`src/rtl/visitor_pkg.sv`:
```
// Shared types for the visitor direction detector: FSM states and sensor codes.
package visitor_pkg;

    // Crossing-tracking FSM states
    typedef enum logic [2:0] {
        IDLE,
        ENT1,
        ENT2,
        ENT3,
        EXT1,
        EXT2,
        EXT3,
        WAIT_CLR
    } state_t;

    // Sensor code {a_f, b_f}
    localparam logic [1:0] NONE = 2'b00;
    localparam logic [1:0] A    = 2'b10;
    localparam logic [1:0] B    = 2'b01;
    localparam logic [1:0] AB   = 2'b11;

endpackage

```
`src/rtl/sensor_debounce.sv`:
```
// Two-flop synchroniser followed by a stable-sample debounce filter for one
// raw beam-break sensor. The filtered level follows the synchronised input
// only after DEBOUNCE_CYCLES consecutive differing samples.
module sensor_debounce #(
    parameter int unsigned DEBOUNCE_CYCLES = 4
) (
    input  logic clk,
    input  logic reset,
    input  logic raw_in,
    output logic level_out
);

    localparam int unsigned CntW = $clog2(DEBOUNCE_CYCLES + 1);
    // The count reaches DEBOUNCE_CYCLES on the same edge that loads the level,
    // so the stored value never needs to exceed DEBOUNCE_CYCLES-1.
    localparam logic [CntW-1:0] CntLast = CntW'(DEBOUNCE_CYCLES - 1);

    logic            sync1_q;
    logic            sync2_q;
    logic            level_q;
    logic [CntW-1:0] cnt_q;

    // Synchronise the raw input and filter it against the current level
    always_ff @(posedge clk) begin
        if (reset) begin
            sync1_q <= 1'b0;
            sync2_q <= 1'b0;
            level_q <= 1'b0;
            cnt_q   <= '0;
        end else begin
            sync1_q <= raw_in;
            sync2_q <= sync1_q;
            if (sync2_q == level_q) begin
                cnt_q <= '0;
            end else if (cnt_q == CntLast) begin
                level_q <= sync2_q;
                cnt_q   <= '0;
            end else begin
                cnt_q <= cnt_q + 1'b1;
            end
        end
    end

    assign level_out = level_q;

endmodule

```
`src/rtl/visitor_direction_detector.sv`:
```
// Debounces the outside (A) and inside (B) beam sensors and tracks the order
// in which they are broken, emitting one pulse per completed entry or exit.
module visitor_direction_detector
    import visitor_pkg::*;
#(
    parameter int unsigned DEBOUNCE_CYCLES = 4,
    parameter int unsigned TIMEOUT_CYCLES  = 1000
) (
    input  logic clk,
    input  logic reset,
    input  logic sensor_a,
    input  logic sensor_b,
    output logic entry_pulse,
    output logic exit_pulse,
    output logic timeout_pulse,
    output logic busy
);

    localparam int unsigned TmrW = $clog2(TIMEOUT_CYCLES);
    localparam logic [TmrW-1:0] TmrLast = TmrW'(TIMEOUT_CYCLES - 1);

    logic            a_f;
    logic            b_f;
    logic [1:0]      s;
    state_t          state_q;
    state_t          tbl_d;
    state_t          state_d;
    logic [TmrW-1:0] timer_q;
    logic [TmrW-1:0] timer_d;
    logic            in_crossing;
    logic            timeout_hit;
    logic            entry_done;
    logic            exit_done;

    sensor_debounce #(
        .DEBOUNCE_CYCLES(DEBOUNCE_CYCLES)
    ) u_deb_a (
        .clk      (clk),
        .reset    (reset),
        .raw_in   (sensor_a),
        .level_out(a_f)
    );

    sensor_debounce #(
        .DEBOUNCE_CYCLES(DEBOUNCE_CYCLES)
    ) u_deb_b (
        .clk      (clk),
        .reset    (reset),
        .raw_in   (sensor_b),
        .level_out(b_f)
    );

    assign s = {a_f, b_f};

    // Transition table on the filtered sensor code; unlisted codes hold state
    always_comb begin
        tbl_d = state_q;
        unique case (state_q)
            IDLE: begin
                case (s)
                    A:       tbl_d = ENT1;
                    B:       tbl_d = EXT1;
                    AB:      tbl_d = WAIT_CLR;  // simultaneous onset is ambiguous
                    default: tbl_d = state_q;
                endcase
            end
            ENT1: begin
                case (s)
                    AB:      tbl_d = ENT2;
                    NONE:    tbl_d = IDLE;
                    B:       tbl_d = WAIT_CLR;
                    default: tbl_d = state_q;
                endcase
            end
            ENT2: begin
                case (s)
                    B:       tbl_d = ENT3;
                    A:       tbl_d = ENT1;
                    NONE:    tbl_d = IDLE;
                    default: tbl_d = state_q;
                endcase
            end
            ENT3: begin
                case (s)
                    NONE:    tbl_d = IDLE;
                    AB:      tbl_d = ENT2;
                    A:       tbl_d = WAIT_CLR;
                    default: tbl_d = state_q;
                endcase
            end
            EXT1: begin
                case (s)
                    AB:      tbl_d = EXT2;
                    NONE:    tbl_d = IDLE;
                    A:       tbl_d = WAIT_CLR;
                    default: tbl_d = state_q;
                endcase
            end
            EXT2: begin
                case (s)
                    A:       tbl_d = EXT3;
                    B:       tbl_d = EXT1;
                    NONE:    tbl_d = IDLE;
                    default: tbl_d = state_q;
                endcase
            end
            EXT3: begin
                case (s)
                    NONE:    tbl_d = IDLE;
                    AB:      tbl_d = EXT2;
                    B:       tbl_d = WAIT_CLR;
                    default: tbl_d = state_q;
                endcase
            end
            WAIT_CLR: begin
                tbl_d = (s == NONE) ? IDLE : WAIT_CLR;
            end
            default: tbl_d = IDLE;
        endcase
    end

    // Timeout only fires when the table would otherwise hold the state
    always_comb begin
        in_crossing = (state_q inside {ENT1, ENT2, ENT3, EXT1, EXT2, EXT3});
        timeout_hit = in_crossing && (tbl_d == state_q) && (timer_q == TmrLast);
        state_d     = timeout_hit ? WAIT_CLR : tbl_d;
        entry_done  = (state_q == ENT3) && (s == NONE);
        exit_done   = (state_q == EXT3) && (s == NONE);
        if (!in_crossing || (state_d != state_q)) begin
            timer_d = '0;
        end else if (timer_q == TmrLast) begin
            timer_d = timer_q;
        end else begin
            timer_d = timer_q + 1'b1;
        end
    end

    // State, timer and registered outputs
    always_ff @(posedge clk) begin
        if (reset) begin
            state_q       <= IDLE;
            timer_q       <= '0;
            entry_pulse   <= 1'b0;
            exit_pulse    <= 1'b0;
            timeout_pulse <= 1'b0;
            busy          <= 1'b0;
        end else begin
            state_q       <= state_d;
            timer_q       <= timer_d;
            entry_pulse   <= entry_done;
            exit_pulse    <= exit_done;
            timeout_pulse <= timeout_hit;
            busy          <= (state_d != IDLE);
        end
    end

endmodule

```
`config.mk`:
```
export PLATFORM = ihp-sg13g2
export DESIGN_NAME = visitor_direction_detector
export DESIGN_NICKNAME = d
export VERILOG_FILES = /design/src/rtl/visitor_pkg.sv /design/src/rtl/sensor_debounce.sv /design/src/rtl/visitor_direction_detector.sv
export SDC_FILE = /design/constraint.sdc
export NUM_CORES = 1
export LEC_CHECK = 0
export BUFFER_PORTS_ARGS = -buffer_cell sg13g2_buf_2
export CAP_MARGIN = 20
export CORE_MARGIN = 25
export CORE_UTILIZATION = 53
export CTS_CLUSTER_DIAMETER = 150
export DETAILED_ROUTE_END_ITERATION = 6
export PLACE_DENSITY = 0.79
export RECOVER_POWER = 50
export SLEW_MARGIN = 25
export SYNTH_ARGS = -nofsm -noshare
export SYNTH_HDL_FRONTEND = slang
export SYNTH_SLANG_ARGS = --single-unit
export TNS_END_PERCENT = 5
```
`constraint.sdc`:
```
create_clock -name clk -period 1 [get_ports clk]
set_input_delay 0.1 -clock clk [delete_from_list [all_inputs] [get_ports clk]]
set_output_delay 0.1 -clock clk [all_outputs]
set_load 0.01 [all_outputs]
```
# [Word-level counts from Yosys, hierarchy flattened]
# Index checks and enable logic that the tools add are counted.
# Widths: inputs -> output; s select.
[totals] ff_bits=29 input_bits=4 output_inout_bits=4 wordCells=61
[classes] add_sub_neg=3 eq_ne=17 n_mux=10 bitwise=2 n_reduce_logical=15
[ops] operator="$pmux 3 s3" count=7
[ops] operator="$pmux 3 s8" count=1
[ops] operator="$eq 3x2->1 const B" count=4
[ops] operator="$eq 3x3->1 const B" count=4
[ops] operator="$add 10x1->10 const B" count=1
[ops] operator="$eq 10x10->1 const B" count=1
[ops] operator="$add 3x1->3 const B" count=2
[ops] operator="$mux 3" count=2
[ops] operator="$reduce_bool 6->1" count=1
[ops] operator="$reduce_or 3->1" count=2
[ops] operator="$eq 2x2->1 const B" count=2
[ops] operator="$logic_and 1x1->1" count=4
[ops] operator="$reduce_and 2->1" count=2
[ops] operator="$eq 3x1->1 const B" count=1
[ops] operator="$eq 3x3->1" count=1
[ops] operator="$logic_not 3->1" count=1
[ops] operator="$ne 3x3->1" count=1
[ops] operator="$reduce_bool 3->1" count=1
[ops] operator="$eq 1x1->1" count=2
[ops] operator="$eq 2x1->1 const B" count=1
[ops] operator="$logic_not 2->1" count=1
[ops] operator="$not 1->1" count=2
[ops] operator="$reduce_or 2->1" count=1
[ops] operator="$logic_not 1->1" count=1
[ops] operator="$logic_or 1x1->1" count=1

# [Logic depth before layout (Yosys ltp)]
# Gate-level depths: netlist of the first run.
[logic_depth] depth_word=10 ltp_mapped=7 depth_no_buf=5

# [Hierarchy]
# A second synthesis of the first run with hierarchy kept.
[unflattened] cells_unflattened=140 hier_area_um2=2543.7
[modules_own_cells] mod="visitor_direction_detector" n_inst=1 cells_each=100 area_per_inst_um2=1661.9 seq_area_each_um2=832.8
[modules_own_cells] mod="sensor_debounce" n_inst=2 cells_each=20 area_per_inst_um2=440.9 seq_area_each_um2=293.9

# [Worst setup path after synthesis of the first run]
# No wires, ideal clock.
[synth_path] path_type="register to register" start="register u_deb_b.level_q, in the netlist u_deb_b.level_out" end="register timer_q[1]" setup_ps=126 t_arrival_ps=883 required_ps=874 slack_ps=-9 path_stages_with_launch=8 n_path_buf=2 period_less_slack_ps=1009 path_cell_list="dfrbpq_1 buf_8 xnor2_1 mux2_1 a22oi_1 or3_1 buf_4 nor3_2"
[synth_via] elab_chain_cells=10 elab_cells_between_ends=20 cone_classes="5 x eq/ne; 10 x mux; 5 x reduce/logical"
[synth_lines] element="from (decl)" line="sensor_debounce.sv:20" text="logic level_q;"
[synth_lines] element="from (signal assigned)" line="sensor_debounce.sv:36" text="level_q <= sync2_q;"
[synth_lines] element="$eq 2x1->1, or another cell as far along"
[synth_lines] element="$pmux 3 s3, or another cell as far along" line="visitor_direction_detector.sv:108" text="case (s)"
[synth_lines] element="$pmux 3 s8 (*)" line="visitor_direction_detector.sv:58" text="unique case (state_q)"
[synth_lines] element="$eq 3x3->1" line="visitor_direction_detector.sv:125" text="timeout_hit = in_crossing && (tbl_d == state_q) && (timer_q == TmrLast);"
[synth_lines] element="$logic_and 1x1->1 (2 in a row)" line="visitor_direction_detector.sv:125"
[synth_lines] element="$mux 3 (*)" line="visitor_direction_detector.sv:126" text="state_d = timeout_hit ? WAIT_CLR : tbl_d;"
[synth_lines] element="$ne 3x3->1 (*)" line="visitor_direction_detector.sv:129" text="if (!in_crossing || (state_d != state_q)) begin"
[synth_lines] element="$logic_or 1x1->1 (*)" line="visitor_direction_detector.sv:129"
[synth_lines] element="$reduce_or 2->1 (no line) (*)"
[synth_lines] element="to (signal assigned)" line="visitor_direction_detector.sv:149" text="timer_q <= timer_d;"
[synth_lines] element="to (decl)" line="visitor_direction_detector.sv:28" text="logic [TmrW-1:0] timer_q;"
# Every way passes the cells marked *; elsewhere a longest branch is shown, timed or not.
# A chain may end at the register's enable or synchronous reset.

# [Final worst setup path of the first run]
[layout_path] start="register timer_q[6]" end="register timer_q[2]"
[layout_via] elab_chain_cells=6
[layout_lines] element="$eq 10x10->1 (*)" line="visitor_direction_detector.sv:125, visitor_direction_detector.sv:131"
[layout_lines] element="$logic_and 1x1->1" line="visitor_direction_detector.sv:125"
[layout_lines] element="$mux 3" line="visitor_direction_detector.sv:126"
[layout_lines] element="$ne 3x3->1" line="visitor_direction_detector.sv:129"
[layout_lines] element="$logic_or 1x1->1" line="visitor_direction_detector.sv:129"
[layout_lines] element="$reduce_or 2->1 (no line)"
# Marked as above.

==> summary.txt, run 1 <==
Drt
  – Via/cell ratio: 5.135
  – Routed wire length: 3.502 mm
  – DRC Markers: 0
  – Routed WL per cell: 16.84 um
  – Antenna viol nets, final: 0
  – Initial DRC Count: 50
  – Detailed-route via count: 1068
  – Pre-antenna DRT Iters: 4

CTS
  – Clk root buf: buf_2
  – Clock sink total: 29
  – Clk buf depth: 2
  – CTS Buf Count: 9
  – CTS tree: done
  – Clock transition at path regs: 0.05 ns
  – CTS H-Tree Depth: 3
  – Clock latency on the worst-skew pair: 0.23 ns

Synth
  – Largest cells by area after synthesis: dfrbpq_1 (56%), nor2_1 (4.6%), xnor2_1 (4.6%)
  – FF+latch count, synth: 29
  – Syn Area/Cell: 17.86 um^2
  – YS warnings: 1
  – Netlist cell types: 28
  – Yosys top cell by area: dfrbpq_1
  – Top cell type's share of synthesized area: 56.01%
  – Post-Syn Area: 2537 um^2
  – Mapped Cells: 142
  – Part of the Yosys area used for sequential elements: 56.01%
  – Most used flip-flop cell after synthesis: dfrbpq_1

Worst setup path
  – Crit path max-delay cell type: nor4_2
  – Worst stage delay on the critical path: 0.21 ns
  – CP Buf/Inv Count: 1
  – Req. time, crit path: 1.11 ns
  – Startpoint types: register
  – Critical path's top delay family: simple AND/OR/NAND/NOR gates
  – Largest fanout on the critical path: 3
  – Crit. End Element: register
  – Worst path arrival time: 1.11 ns
  – Worst path cell trace: nand2_2 -> nor4_2 -> and3_1 -> or3_1 -> buf_2 -> a21oi_2
  – Kind of critical path: register to register

Status
  – Outcome: finished with violations
  – Failing checks: negative setup slack

Placed design
  – Dpl cells: 190
  – Port-buffer cells: 7
  – DP HPWL: 2.683 mm
  – Gpl congestion: 0.4964
  – Dpl cell area: 2858 um^2

GRT
  – GRT Resource Usage Total: 3.852%
  – First-pass GRT wire length: 6.012 mm
  – Initial antenna violation count: 0
  – Grt ovf: 0
  – Largest net degree at the start of global routing: 9
  – Vias in the first global route: 1059

Floorplan
  – Core box area: 4411 um^2
  – DIE AREA: 14200 um^2
  – Die extent in y: 119.2 um
  – Ports: 8
  – Starting Density: 57.51%
  – N_taps: 0
  – Die X-Extent: 119.2 um
  – Std cell rows: 17

STA
  – Layout Skew: 0.004575 ns
  – Max Freq: 0.9991 GHz
  – Final hold slack: 0.2735 ns
  – Final Hold Viols: 0
  – Final setup fails: 1
  – RSZ-0062 raised after global routing: yes
  – Relative slew margins: 92.48%
  – Final period util: 100.1%
  – Slew @ Worst Pin: 0.1887 ns
  – Final min period: 1.001 ns
  – Pins over their fanout limit: 0
  – Final Max Tran Viols: 0
  – Final WS setup: -0.0008761 ns

Layout
  – Non-Filler Instances: 208
  – Total Nets Final: 211
  – Final Cell Area: 3065 um^2
  – Fillers: 191
  – N_diodes: 0
  – Area growth from synthesis to layout: 20.82%
  – Share of cells above drive strength 1: 12.98%
  – Share of the core filled with cells: 69.48%
  – Multi-input logic area: 1016 um^2
  – Seq. cell area: 1428 um^2

Flow run
  – # Max-Cap Violations: 0

Power
  – Peak VDD IR: 4.564 mV
  – Power Density: 670.5 nW/um^2
  – Leakage Power: 100.2 nW

Worst hold path
  – HP Class: register to register
[placed cells by master (no fill, tap or decap)]
| cell type | instances |
|---|---|
| nor3_2 | 2 |
| nand4_1 | 1 |
| a21oi_2 | 2 |
| nand3b_1 | 1 |
| buf_1 | 27 |
| and2_1 | 1 |
| nand2_1 | 12 |
| nor2_2 | 3 |
| nor4_1 | 1 |
| and3_1 | 2 |
| nand3_1 | 3 |
| a22oi_1 | 3 |
| nor4_2 | 1 |
| a21oi_1 | 7 |
| xnor2_1 | 8 |
| buf_8 | 1 |
| nor2_1 | 13 |
| o21ai_1 | 8 |
| buf_2 | 12 |
| mux2_1 | 1 |
| nand2b_1 | 1 |
| tiehi | 29 |
| or2_1 | 4 |
| nor2b_1 | 11 |
| nor3_1 | 9 |
| dfrbpq_2 | 4 |
| or3_1 | 1 |
| dfrbpq_1 | 25 |
| xor2_1 | 4 |
| inv_1 | 6 |
| dlygate4sd3_1 | 3 |
| nand2_2 | 2 |
[flip-flops by register name, indices dropped and copies added, names as in the netlist]
name               cells
busy                   1
entry_pulse            1
exit_pulse             1
state_q                3
timeout_pulse          1
timer_q               10
u_deb_a.cnt_q          3
u_deb_a.level_out      1
u_deb_a.sync1_q        1
u_deb_a.sync2_q        1
u_deb_b.cnt_q          3
u_deb_b.level_out      1
u_deb_b.sync1_q        1
u_deb_b.sync2_q        1
[final timing paths]
path              cells after the start       startpoint              end  slack, ns
setup / recovery                      6       timer_q[6]       timer_q[2]    -0.0009
setup reg to reg                      6       timer_q[6]       timer_q[2]    -0.0009
hold reg to reg                       1  u_deb_a.sync1_q  u_deb_a.sync2_q       0.27
hold / removal                        1  u_deb_a.sync1_q  u_deb_a.sync2_q       0.27
[report_power, final]
part	internal [W]	switching (W)
Sequential	0.00157	0.00000293
Clock	0.000185	0.000254
Combinational	0.0000164	0.0000243
[through the flow]
stage | setup slack, ns | setup TNS [ns] | total power, W
after detailed placement | 0.003230 | 0 | 0.001630
after global placement | 0.03405 | 0 | 0.001628
final | -0.0008761 | -0.0008761 | 0.002055
after CTS | 0.007039 | 0 | 0.002065
after global routing | -0.07068 | -0.7367 | 0.002141
after floorplan | 0.006261 | 0 | 0.001620
[layout make-up]
type / count / share of cell area [%]
flip-flops and latches: 29 / 46.60
multi-input cells: 101 / 33.16
repair buffers: 34 / 9.651
tie cells: 29 / 6.868
clock buffers: 9 / 2.664
clock inverters: 3 / 0.5329
inverters: 3 / 0.5329
[kinds of logic (layout without fill, tap and decap cells)]
kind of cell	Yosys count	after routing	share of synthesized area, %
flops	29	29	56.01
other cells	1	29	0.2861
compound gates	20	20	7.364
xor+xnor	12	12	6.867
buf+inv	11	49	4.793
mux	1	1	0.7153
simple gates	68	68	23.96
[routing by layer]
layer	routed length [um]	global-route usage, %	vias to the layer above
Metal1	-	-	594
Metal2	1963	10.22	453
Metal3	1394	5.716	21
Metal5	0	0	-
Metal4	144	0	0
[synth_stat cells (4+ instances only)]
cell type / instances
o21ai_1: 8
dfrbpq_1: 29
buf_4: 4
nand2_1: 14
xnor2_1: 8
nor2b_1: 11
nor3_1: 9
nor2_1: 16
xor2_1: 4
or2_1: 4
a21oi_1: 9
[what timing repair did]
item / in CTS / in global routing
setup buffers: 0 / 3
setup endpoints to repair: 11 / 14
pin swaps: 1 / 9
resized for setup: 2 / 11
hold buffers: 0 / 3
endpoints found under the hold margin: 0 / 3
Power figures use the tool's default switching activity.
==> run 2, diff against run 1 <==
--- a/config.mk
+++ b/config.mk
@@ -13,6 +13,7 @@
 export DETAILED_ROUTE_END_ITERATION = 6
 export PLACE_DENSITY = 0.79
 export RECOVER_POWER = 50
+export SKIP_CTS_REPAIR_TIMING = 1
 export SLEW_MARGIN = 25
 export SYNTH_ARGS = -nofsm -noshare
 export SYNTH_HDL_FRONTEND = slang
==> run 2 against run 1 <==
Against the previous run:
- the flow still finishes with violations (negative setup slack)
- first-iteration DRC count increased by 8.0%
- sequential power is essentially flat
- sequential share of layout area is 0.17 points higher
- sequential cell count unchanged
- die area is the same
- via count is 0.47% higher
- worst hold slack lost 0.0020 ns
==> summary.txt, run 2 (same netlist as run 1, synthesis figures left out) <==
Layout
  – Commonest non-fill, non-tap cell in the layout: tiehi
  – Total Nets Final: 211
  – N_diodes: 0
  – Commonest cells after routing, fill and taps aside: tiehi (29), buf_1 (26), dfrbpq_1 (25)
  – Final Cell Area: 3054 um^2
  – Max reg flops: 10
  – Share of cells above drive strength 1: 12.98%
  – Area growth from synthesis to layout: 20.39%
  – Reg with most FFs: timer_q

Power
  – Comb power frac: 2.0%
  – P_int: 0.001774 W
  – Sw Pwr: 0.0002858 W
  – Flop pwr share: 76.5%
  – Peak VDD IR: 5.809 mV
  – Clock network power share: 21.5%
  – Sw Share: 13.88%
  – Power Density: 674.5 nW/um^2
  – Leakage Power: 99.46 nW
  – Power Total: 0.002060 W

Floorplan
  – Std cell rows: 17
  – Core box area: 4411 um^2
  – N_taps: 0
  – Ports: 8
  – Die X-Extent: 119.2 um
  – DIE AREA: 14200 um^2
  – Die extent in y: 119.2 um
  – Starting Density: 57.51%

Worst setup path
  – Crit. End Element: register
  – Kind of critical path: register to register
  – Startpoint types: register
  – Req. time, crit path: 1.12 ns
  – Worst path arrival time: 1.14 ns
  – Largest fanout on the critical path: 4

Placed design
  – Gpl congestion: 0.4964
  – Dpl cell area: 2858 um^2
  – Port-buffer cells: 7
  – DP HPWL: 2.683 mm
  – Post-place setup slack: 0.003230 ns

Drt
  – Detailed-route via count: 1073
  – Via/cell ratio: 5.159
  – Initial DRC Count: 54
  – Routed wire length: 3.592 mm
  – Wire length on Metal2: 2.041 mm
  – Metal3 Wirelength: 1.414 mm
  – Pre-antenna DRT Iters: 4
  – Metal4 Wirelength: 136 um
  – DRC Markers: 0
  – Routed WL per cell: 17.27 um
  – Antenna viol nets, final: 0

CTS
  – Clock latency on the worst-skew pair: 0.23 ns
  – CTS Buf Count: 9
  – Clock sink total: 29
  – Clock transition at path regs: 0.05 ns
  – CTS tree: done
  – CTS H-Tree Depth: 3
  – Clk root buf: buf_2
  – Clk buf depth: 2

GRT
  – Grt ovf: 0
  – Largest net degree at the start of global routing: 9
  – First-pass GRT wire length: 6.012 mm
  – Vias in the first global route: 1060
  – GRT Resource Usage Total: 3.852%
  – Initial antenna violation count: 0

Status
  – Failing checks: negative setup slack
  – Outcome: finished with violations

STA
  – Slew @ Worst Pin: 0.1848 ns
  – RSZ-0062 raised after global routing: yes
  – Relative slew margins: 92.63%
  – Max Freq: 0.9841 GHz
  – Layout Skew: 0.006112 ns
  – Final setup fails: 6
  – Final Max Tran Viols: 0
  – Final WS setup: -0.01613 ns
  – Final min period: 1.016 ns
  – Final Hold Viols: 0
  – Final period util: 101.6%
  – Setup TNS: -0.04330 ns
  – Pins over their fanout limit: 0

Flow run
  – # Max-Cap Violations: 0

Worst hold path
  – HP Class: register to register
==> run 2: final timing paths <==
check / start / endpoint / slack, ns / cells after the start
worst max-delay path: timer_q[1] / timer_q[9] / -0.02 / 5
worst min-delay path: u_deb_a.sync1_q / u_deb_a.sync2_q / 0.27 / 1
worst max register to register: timer_q[1] / timer_q[9] / -0.02 / 5
worst min register to register: u_deb_a.sync1_q / u_deb_a.sync2_q / 0.27 / 1
==> run 2: cell type report <==
class / count / area, um^2
tie cells: 29 / 210.5
inverters: 3 / 16.33
repair buffers: 34 / 288.5
flip-flops and latches: 29 / 1428
clock buffers: 9 / 81.65
multi-input cells: 101 / 1012
clock inverters: 3 / 16.33
fillers: 194 / 1357
==> run 2: metrics by stage <==
step / cells / util, % / hold slack (ns)
after floorplan: 170 / - / 0.1901
after global placement: 190 / 64.79 / 0.2410
after detailed placement: 190 / 64.79 / 0.2509
after CTS: 202 / 67.01 / 0.0005284
after global routing: 208 / 69.23 / 0.2823
final: 208 / 69.23 / 0.2715
==> run 2: per-layer routing <==
layer   vias to the layer above  track usage [%]  part of all wire [%]
Metal3                       22            5.716                    39
Metal2                      455            10.22                    57
Metal5                        -                0                     0
Metal1                      596                -                     -
Metal4                        0                0                   3.8
==> run 2: critical path, cell delays in order, from the launching register on <==
cell and delay, ns:
dfrbpq_1 0.23, and3_1 0.18, nand3_1 0.18, nor3_1 0.15, xnor2_1 0.12, nor2_1 0.05
==> run 2: power groups by stage <==
| stage | Clock, W | Sequential, W | Combinational [W] |
|---|---|---|---|
| global route | 0.000522 | 0.00157 | 0.0000472 |
| finish | 0.000443 | 0.00158 | 0.0000414 |
| detailed placement | 0 | 0.00160 | 0.0000324 |
| global placement | 0 | 0.00160 | 0.0000315 |
| floorplan | 0 | 0.00160 | 0.0000234 |
| CTS | 0.000458 | 0.00157 | 0.0000326 |
==> run 3, diff against run 2 <==
--- a/config.mk
+++ b/config.mk
@@ -11,10 +11,9 @@
 export CORE_UTILIZATION = 53
 export CTS_CLUSTER_DIAMETER = 150
 export DETAILED_ROUTE_END_ITERATION = 6
-export PLACE_DENSITY = 0.79
+export PLACE_DENSITY = 0.78
 export RECOVER_POWER = 50
 export SKIP_CTS_REPAIR_TIMING = 1
-export SLEW_MARGIN = 25
 export SYNTH_ARGS = -nofsm -noshare
 export SYNTH_HDL_FRONTEND = slang
 export SYNTH_SLANG_ARGS = --single-unit
==> run 3 against run 2 <==
Against the previous run:
- the run now ends clean
- critical path type unchanged
- sequential power barely moved
- combinational power fell by 9.4%
- critical path depth up 1
- utilization rose by 0.082 points
- register-to-register slack better by 0.02 ns
- count of clock-buffer cells in the layout unchanged
- cell area up 0.12%
- clock skew increased by 0.00060 ns
- setup slack improved by 0.020 ns
- die area did not move
- clock power decreased by 0.9%
==> summary.txt, run 3 (same netlist as run 1, synthesis figures left out) <==
Status
  – Outcome: finished, final reports clean

STA
  – Final min period: 0.9966 ns
  – Final period util: 99.66%
  – Slew @ Worst Pin: 0.1967 ns
  – Final Hold Viols: 0
  – Relative slew margins: 92.16%
  – Pins over their fanout limit: 0
  – Final Max Tran Viols: 0
  – Max Freq: 1.003 GHz
  – Layout Skew: 0.006713 ns
  – Final setup fails: 0
  – Setup TNS: 0 ns
  – RSZ-0062 raised after global routing: yes

Drt
  – Via/cell ratio: 5.096
  – Metal3 Wirelength: 1.355 mm
  – Metal4 Wirelength: 158 um
  – Antenna viol nets, final: 0
  – Pre-antenna DRT Iters: 4
  – Detailed-route via count: 1065
  – Routed wire length: 3.406 mm
  – Initial DRC Count: 68
  – Wire length on Metal2: 1.893 mm
  – DRC Markers: 0
  – Routed WL per cell: 16.30 um

Floorplan
  – Std cell rows: 17
  – Core box area: 4411 um^2
  – Ports: 8
  – Starting Density: 57.51%
  – Die X-Extent: 119.2 um
  – DIE AREA: 14200 um^2
  – Die extent in y: 119.2 um
  – N_taps: 0

Power
  – Flop pwr share: 76.8%
  – Power Density: 671.5 nW/um^2
  – Comb power frac: 1.8%
  – Sw Share: 13.70%
  – Clock network power share: 21.4%
  – P_int: 0.001772 W
  – Peak VDD IR: 6.687 mV
  – Leakage Power: 93.16 nW
  – Sw Pwr: 0.0002813 W

Worst setup path
  – Worst stage delay on the critical path: 0.22 ns
  – Worst path arrival time: 1.11 ns
  – FF-to-FF End: timer_q[3]
  – Crit path max-delay cell type: nor4_2
  – FF-to-FF path depth: 6
  – Critical path's top delay family: simple AND/OR/NAND/NOR gates
  – R2R Setup Slk: 0.003 ns
  – Crit. End Element: register
  – Largest fanout on the critical path: 8
  – FF-to-FF Start: timer_q[5]
  – Kind of critical path: register to register
  – Req. time, crit path: 1.11 ns
  – Worst path cell trace: nand2_2 -> nor4_2 -> and3_1 -> or3_1 -> buf_8 -> nor2_1
  – Startpoint types: register
  – CP Buf/Inv Count: 1

CTS
  – Clock sink total: 29
  – CTS Buf Count: 9
  – Clk root buf: buf_2
  – Clk buf depth: 2
  – Clock latency on the worst-skew pair: 0.23 ns
  – Clock transition at path regs: 0.05 ns
  – CTS H-Tree Depth: 3
  – CTS tree: done

Flow run
  – # Max-Cap Violations: 0

Layout
  – Total Nets Final: 212
  – N_diodes: 0
  – Reg with most FFs: timer_q
  – Share of cells above drive strength 1: 12.44%
  – Fillers: 221
  – Max reg flops: 10
  – Commonest cells after routing, fill and taps aside: tiehi (29), buf_1 (29), dfrbpq_1 (24)
  – Area growth from synthesis to layout: 20.53%
  – Share of the core filled with cells: 69.31%
  – Non-Filler Instances: 209

GRT
  – GRT Resource Usage Total: 3.737%
  – Largest net degree at the start of global routing: 9
  – Grt ovf: 0
  – First-pass GRT wire length: 5.875 mm
  – Initial antenna violation count: 0
  – Vias in the first global route: 1082

Worst hold path
  – Hold Crit Start: reset
  – WHS Path Cells: 2
  – HP Class: input port to register
  – WHS Endpoint: timeout_pulse

Placed design
  – Port-buffer cells: 7
  – Gpl congestion: 0.5008
  – Dpl cells: 191
  – DP HPWL: 2.589 mm
[run 3: power groups by stage]
| stage | clock network (W) | registers [W] | logic, W |
|---|---|---|---|
| detailed placement | 0 | 0.00160 | 0.0000321 |
| global placement | 0 | 0.00160 | 0.0000311 |
| finish | 0.000439 | 0.00158 | 0.0000375 |
| CTS | 0.000454 | 0.00157 | 0.0000322 |
| floorplan | 0 | 0.00160 | 0.0000234 |
| global route | 0.000508 | 0.00157 | 0.0000436 |
[run 3: how the worst max path moves through the flow]
stage,cells past startpoint,to,startpoint,slack [ns]
after floorplan,7,timer_q[1],u_deb_b.level_out,0.006
after global placement,6,timer_q[9],state_q[2],-0.01
after detailed placement,6,timer_q[6],state_q[2],-0.06
after CTS,6,timer_q[6],state_q[2],-0.07
after global routing,6,timer_q[8],timer_q[1],-0.06
final,6,timer_q[3],timer_q[5],0.003
[run 3: area by class of cell]
type,instances,area [um^2],area share [%]
flip-flops and latches,29,1430,46.77
multi-input cells,101,1009,33.00
repair buffers,35,293.9,9.614
tie cells,29,210.5,6.884
clock buffers,9,81.65,2.671
clock inverters,3,16.33,0.5341
inverters,3,16.33,0.5341
[run 3: per-stage QoR]
stage	total power, W	setup slack [ns]	hold slack [ns]	area, um^2
finish	0.002053	0.003442	0.06978	3057
global route	0.002124	-0.06387	0.05726	3057
CTS	0.002061	-0.07373	0.008854	2965
detailed placement	0.001629	-0.05911	0.2500	2867
global placement	0.001628	-0.009907	0.2481	2867
floorplan	0.001620	0.006261	0.1901	2749
[run 3: worst register-to-register path, stage by stage, from the launching register on]
cell      delay (ns)
dfrbpq_2        0.20
nand2_2         0.06
nor4_2          0.22
and3_1          0.17
or3_1           0.12
buf_8           0.10
nor2_1          0.03
[run 3: per-layer routing]
metal / vias to the layer above / GRT usage [%] / part of all wire (%)
Metal5: - / 0 / 0
Metal1: 595 / - / -
Metal4: 0 / 0.09921 / 4.6
Metal3: 38 / 5.589 / 40
Metal2: 432 / 9.755 / 56
